## src/rtl/mul_operand_issuer.sv

```systemverilog
// Operand feeder for the shift-add multiplier. It buffers operand pairs in a small FIFO and
// issues them one at a time, holding each pair stable until the multiplier reports valid.
module mul_operand_issuer #(
  parameter int WIDTH = 8,
  parameter int DEPTH = 4
) (
  input  logic                     clk,
  input  logic                     reset,
  input  logic                     in_valid,
  output logic                     in_ready,
  input  logic [WIDTH-1:0]         in_a,
  input  logic [WIDTH-1:0]         in_b,
  output logic                     mul_start,
  output logic [WIDTH-1:0]         mul_a,
  output logic [WIDTH-1:0]         mul_b,
  input  logic                     mul_valid,
  output logic [$clog2(DEPTH):0]   count,
  output logic                     busy,
  output logic [15:0]              done_count
);

  // state | meaning
  // IDLE  | nothing in flight, waiting for the FIFO to hold a pair
  // ISSUE | mul_start high for this one cycle, operands already loaded
  // WAIT  | multiplier running; operands held until mul_valid
  typedef enum logic [1:0] {IDLE, ISSUE, WAIT} state_t;

  localparam int PW = $clog2(DEPTH);
  localparam logic [PW:0] FULL = DEPTH[PW:0];

  state_t            state;
  logic [WIDTH-1:0]  mem_a [DEPTH];
  logic [WIDTH-1:0]  mem_b [DEPTH];
  logic [PW-1:0]     wr_ptr;
  logic [PW-1:0]     rd_ptr;
  logic [WIDTH-1:0]  cur_a;
  logic [WIDTH-1:0]  cur_b;
  logic              push;
  logic              load;
  logic              have_data;

  assign in_ready  = count < FULL;
  assign push      = in_valid && in_ready;
  assign have_data = count != '0;
  // A pop only happens when the head is loaded into cur_a/cur_b.
  assign load      = have_data && ((state == IDLE) || (state == WAIT && mul_valid));

  assign mul_start = state == ISSUE;
  assign mul_a     = cur_a;
  assign mul_b     = cur_b;
  assign busy      = (state != IDLE) || have_data;

  always_ff @(posedge clk) begin
    if (push) begin
      mem_a[wr_ptr] <= in_a;
      mem_b[wr_ptr] <= in_b;
    end
  end

  always_ff @(posedge clk or posedge reset) begin
    if (reset) begin
      wr_ptr <= '0;
      rd_ptr <= '0;
      count  <= '0;
    end else begin
      if (push) wr_ptr <= wr_ptr + 1'b1;
      if (load) rd_ptr <= rd_ptr + 1'b1;
      case ({push, load})
        2'b10:   count <= count + 1'b1;
        2'b01:   count <= count - 1'b1;
        default: count <= count;
      endcase
    end
  end

  always_ff @(posedge clk or posedge reset) begin
    if (reset) begin
      state      <= IDLE;
      cur_a      <= '0;
      cur_b      <= '0;
      done_count <= '0;
    end else begin
      if (load) begin
        cur_a <= mem_a[rd_ptr];
        cur_b <= mem_b[rd_ptr];
      end
      case (state)
        IDLE: begin
          if (have_data) state <= ISSUE;
        end
        // mul_valid may still be high from the previous product; ignore it here.
        ISSUE: begin
          state <= WAIT;
        end
        WAIT: begin
          if (mul_valid) begin
            done_count <= done_count + 16'd1;
            state      <= have_data ? ISSUE : IDLE;
          end
        end
        default: state <= IDLE;
      endcase
    end
  end

endmodule

```

## config.mk

```make
export PLATFORM = asap7
export DESIGN_NAME = mul_operand_issuer
export DESIGN_NICKNAME = d
export VERILOG_FILES = /design/src/rtl/mul_operand_issuer.sv
export SDC_FILE = /design/constraint.sdc
export NUM_CORES = 1
export LEC_CHECK = 0
export ABC_AREA = 1
export CAP_MARGIN = 20
export CORE_ASPECT_RATIO = 0.9
export CORE_UTILIZATION = 62
export CORNER = WC
export DETAILED_ROUTE_END_ITERATION = 6
export DONT_BUFFER_PORTS = 1
export GPL_TIMING_DRIVEN = 0
export PLACE_DENSITY = 0.85
export SLEW_MARGIN = 5
export SYNTH_ARGS = -nofsm -noshare
export SYNTH_HDL_FRONTEND = slang
export SYNTH_SLANG_ARGS = --single-unit
```

## constraint.sdc

```tcl
# times in ps, capacitances in fF
create_clock -name clk -period 990 [get_ports clk]
set_input_delay 297 -clock clk [delete_from_list [all_inputs] [get_ports clk]]
set_output_delay 297 -clock clk [all_outputs]
set_load 2 [all_outputs]
```

Yosys cells after proc, flatten, opt, wreduce, memory -nomap -nowiden
Memory sizes are Yosys's and may differ from the RTL's. A register that Yosys moved wholly into a read port is not among the register bits. Cells that the tools add are included.

Register bits: 25. Memory bits (writable): 64. Input bits: 20. Output and inout bits: 38. Word-level logic and storage cells: 37. Memories: 2.

Memory list: mem_a (words 4, bits a word 8, rd ports 1, clocked after Yosys merged registers in 1, wr ports 1, RTL line 32) `logic [WIDTH-1:0] mem_a [DEPTH];`; mem_b (words 4, bits a word 8, rd ports 1, clocked after Yosys merged registers in 1, wr ports 1, RTL line 33) `logic [WIDTH-1:0] mem_b [DEPTH];`.

Add/subtract/negate cells: 5. Magnitude comparators: 1. Eq/ne operators: 6. Multiplexer cells: 7. Reduce and logical (&&, ||, !) cells: 11.

Operators with widths (number): $add A16 B1 Y16 const B (1); $pmux W2 S3 (1); $pmux W3 S2 (1); $add A2 B1 Y2 const B (2); $eq A2 B1 Y1 const B (2); $eq A2 B2 Y1 const B (2); $mux W2 (2); $ne A2 B2 Y1 const B (2); $reduce_and A2 Y1 (2); $reduce_bool A2 Y1 (2); $add A3 B1 Y3 const B (1); $logic_and A1 B1 Y1 (3); $lt A3 B3 Y1 const B (1); $mux W1 (3); $reduce_bool A3 Y1 (1); $sub A3 B1 Y3 const B (1); $logic_not A2 Y1 (1); $logic_or A1 B1 Y1 (2).

Depth between registers and ports, before layout
Word-level depth: 6. Depth in mapped cells: 7. Depth with buffers taken out: 6.

Worst setup path after synthesis
OpenSTA, ideal clock, no wires.

Kind: flip-flop to output port. Start: reg count[2]. End: out busy. Arrival: 260.0 ps. Required time: 693.0 ps. Path slack: 433.0 ps. Cell stages (with the launch flop): 4. Path buffers: 0. Cell sequence: DFFASRHQNx1 > INVx2 > OR3x1 > OR3x1.

Word-level cells in the longest chain between the ends: 2.

RTL lines: from (decl) (RTL line 17) `output logic [$clog2(DEPTH):0] count,`; from (signal assigned) (RTL line 69) `2'b10: count <= count + 1'b1;`; from (signal assigned) (RTL line 70) `2'b01: count <= count - 1'b1;`; from (signal assigned) (RTL line 71) `default: count <= count;`; $reduce_bool A3 Y1 (RTL line 44) `assign have_data = count != '0;`; $logic_or A1 B1 Y1 (RTL line 51) `assign busy = (state != IDLE) || have_data;`; to (decl) (RTL line 18) `output logic busy,`.

Every way passes these cells.

Final worst setup path
Same ends and word-level chain as after synthesis.

==> run_results.csv <==
group,metric,value,unit
placed_design,place_inst,607,
global_route,grt_overflow,0,
placed_design,dp_hpwl,894,µm
clock_tree,clk_path_buf_depth,2,
final_layout,diodes,0,
sta,timing.fmax,1470,MHz
floorplan,die_height,12.0,µm
worst_setup_path,crit_top_cell,"OR3x1",
worst_setup_path,r2r-end,"rd_ptr[1]",
floorplan,core,108,µm²
floorplan,dieWidth,13.1,µm
sta,tns,0,ps
clock_tree,cts_resized,0,
worst_setup_path,reg2regPathDepth,6,
synth,ys_seq_area_frac,0.493,
worst_hold_path,hold_path_class,"reg -> reg",
final_layout,final_layout_size_suffix_gt1_frac,0.240,
placed_design,gp_congestion,0.561,
worst_setup_path,crit_path_start,"count[2]",
worst_hold_path,whs_endpoint,"mul_b[5]",
worst_setup_path,worstPathMaxFanout,4,
synth,yosys.area.top_type,"DFFHQNx1",
sta,timing.final.ws_setup,311,ps
worst_setup_path,crit_chain,"INVx2 > OR3x1 > OR3x1",
route,dr.pass1.iters,3,
route,wl_per_cell,1.97,µm
synth,syn-cell-area,69.3,µm²
final_layout,stdcell_count,623,
placed_design,dp_slack,420,ps
route,drc,0,
worst_setup_path,slowest_delay,129,ps
route,drt-vias-per-instance,6.84,
worst_hold_path,min-delay-start,"mul_b[5]",
power,p_leak,753,nW
synth,synth_cells,493,
final_layout,syn2layout_area_growth,9.08,%
clock_tree,insertion_delay,96,ps
placed_design,port_buffers,0,
placed_design,place_area,73.6,µm²
global_route,first_global_vias,4069,
power,swShare,0.351,
power,p_switching,0.177,mW
global_route,grt_max_degree,18,
sta,tightest_slew,108,ps
sta,finalSetupViolCount,0,
floorplan,start_util,0.644,
worst_setup_path,slowest_stage,"DFFASRHQNx1",
final_layout,design_area,75.6,µm²
power,clkPwrFrac,0.119,
sta,layout_worst_path_cycle_share,0.686,
route,drt_iter0_markers,44,
power,p_int,0.326,mW
clock_tree,cts_buffers,9,
clock_tree,clock-sinks,105,
worst_setup_path,critical_path_class,"reg -> out",
power,p_seq_frac,0.413,
sta,hold_viol,0,
clock_tree,cts.hold.buffers_added,0,
synth,yosysWarnings,1,
worst_setup_path,cp.required,693,ps
floorplan,design.die.area,158,µm²
power,peakVddDrop,3.55,mV
sta,rsz0062_at_grt,"no",
power,power_density,6650,mW/mm²
floorplan,num_rows,36,
synth,synth_ff_type,"DFFHQNx1",
worst_setup_path,rrSetupSlack,574,ps
clock_tree,cts-htree-levels,3,
clock_tree,clockRootBuffer,"BUFx4",
sta,final_max_slew_viol_count,0,
floorplan,ios,58,
power,comb_power_share,0.468,
worst_setup_path,crit-reg2reg-launch,"count[2]",
clock_tree,post-cts-setup-buffers,0,
worst_setup_path,crit_arrival,382,ps
worst_hold_path,holdPathStages,1,
final_layout,fill_cells,562,
run_status,status,"finished clean",
synth,synth_seq_cells,105,
synth,synth.avg_cell_area,0.141,µm²
sta,max-slew-margin-rel,0.664,
global_route,grt_pass1_wl,2010,µm
global_route,grtUsageTotal,0.0973,
sta,fin_skew,7.81,ps
clock_tree,cts_tree,"done",
worst_setup_path,crit_path_end_kind,"output port",
synth,yosysTopAreaCellShare,0.269,
sta,finalWorstPathRequiredPeriod,679,ps
route,wl,1230,µm
synth,synth_async_sr_flop_share,0.390,
final_layout,final_net_count,566,
flow_run,timing.max_cap.violations,0,
worst_setup_path,startpoint_type,"register",
synth,ys_types,31,
synth,yosys-top-cells-area,"DFFHQNx1 27%, DFFASRHQNx1 22%, AO21x1 13%",
route,dr_total_vias,4261,
route,ant_nets,0,
clock_tree,path_clk_slew,45,ps
## cell families after synthesis
logic type             Yosys count  synth area share
AO/OA/AOI/OAI                  159             0.219
XOR/XNOR                        16            0.0372
buffers and inverters           73            0.0629
flip-flops                     105             0.493
other                            1          0.000631
AND/OR/NAND/NOR                139             0.187
## cells in the final DEF, fill, tap and decap left out, types with 2 or more instances in the layout
cell         count
OR2x2            5
TIEHIx1         41
OAI21x1         13
NOR2x1          64
OR3x1            4
OA21x2          29
AOI22x1          5
BUFx6f           3
AND3x1           2
BUFx3           10
INVx3            4
NAND2x1         25
AND2x2          29
DFFHQNx1        64
XOR2x2          15
INVx1           42
NAND3x1          3
AO21x1         106
BUFx4            9
AOI21x1          4
NOR3x1           3
INVx2            5
BUFx2           12
DFFASRHQNx1     41
## synth_stat cells (all sizes together) (5+ instances only)
cell	count
XOR2	16
BUF	24
OAI21	13
AO21	107
AOI22	5
DFFHQN	64
INV	49
OR2	5
NOR2	65
OA21	29
AND2	30
NAND2	26
DFFASRHQN	41
## through the flow
step / total power [mW] / hold slack [ps] / utilization
2_1_floorplan: 0.420 / 80.1 / -
3_3_place_gp: 0.443 / 83.5 / 0.680
3_5_place_dp: 0.447 / 83.7 / 0.684
4_1_cts: 0.504 / 82.8 / 0.703
5_1_grt: 0.521 / 85.7 / 0.703
6_report: 0.503 / 83.2 / 0.703
## sequential cells by signal (all words and copies together) (netlist names)
register and flops:
mem_a 32, mem_b 32, done_count 16, mul_a 8, mul_b 8, count 3
rd_ptr 2, state 2, wr_ptr 2
## how the worst max path moves through the flow
| stage | to | slack [ps] | cells past startpoint |
|---|---|---|---|
| after floorplan | busy | 433 | 3 |
| after global placement | busy | 421 | 3 |
| after detailed placement | busy | 420 | 3 |
| after CTS | busy | 307 | 3 |
| after global routing | busy | 296 | 3 |
| final | busy | 311 | 3 |
## critical path: cells and delay by family (launching register included)
| kind | cells | cell delay, ps |
|---|---|---|
| buf+inv | 1 | 36 |
| simple gates | 2 | 120 |
| flops | 1 | 129 |
## cell type report
| cell class | count | area (µm²) | area share |
|---|---|---|---|
| clock buffer | 13 | 1.81 | 0.0239 |
| timing repair buffer | 2 | 0.379 | 0.00501 |
| inverter | 49 | 2.29 | 0.0303 |
| buffer | 24 | 2.08 | 0.0276 |
| clock inverter | 3 | 0.248 | 0.00328 |
| multi-input combinational | 314 | 30.7 | 0.406 |
| sequential | 105 | 34.2 | 0.452 |
| tap | 72 | 2.10 | 0.0278 |
| tie | 41 | 1.79 | 0.0237 |
## per-layer routing
layer,wire length (µm),GRT usage,part of all wire
M3,607,0.200,0.49
M4,141,0.0380,0.11
M2,450,0.218,0.37
M7,0,0,0
M5,32,0.0190,0.026
M6,0,0,0
## power by group through the flow
stage / sequential (mW) / clock, mW / combinational, mW
floorplan: 0.208 / 0 / 0.212
global placement: 0.211 / 0 / 0.232
detailed placement: 0.212 / 0 / 0.235
CTS: 0.208 / 0.0602 / 0.236
global route: 0.210 / 0.0628 / 0.248
finish: 0.208 / 0.0601 / 0.236
(Power assumes the default switching activity.)
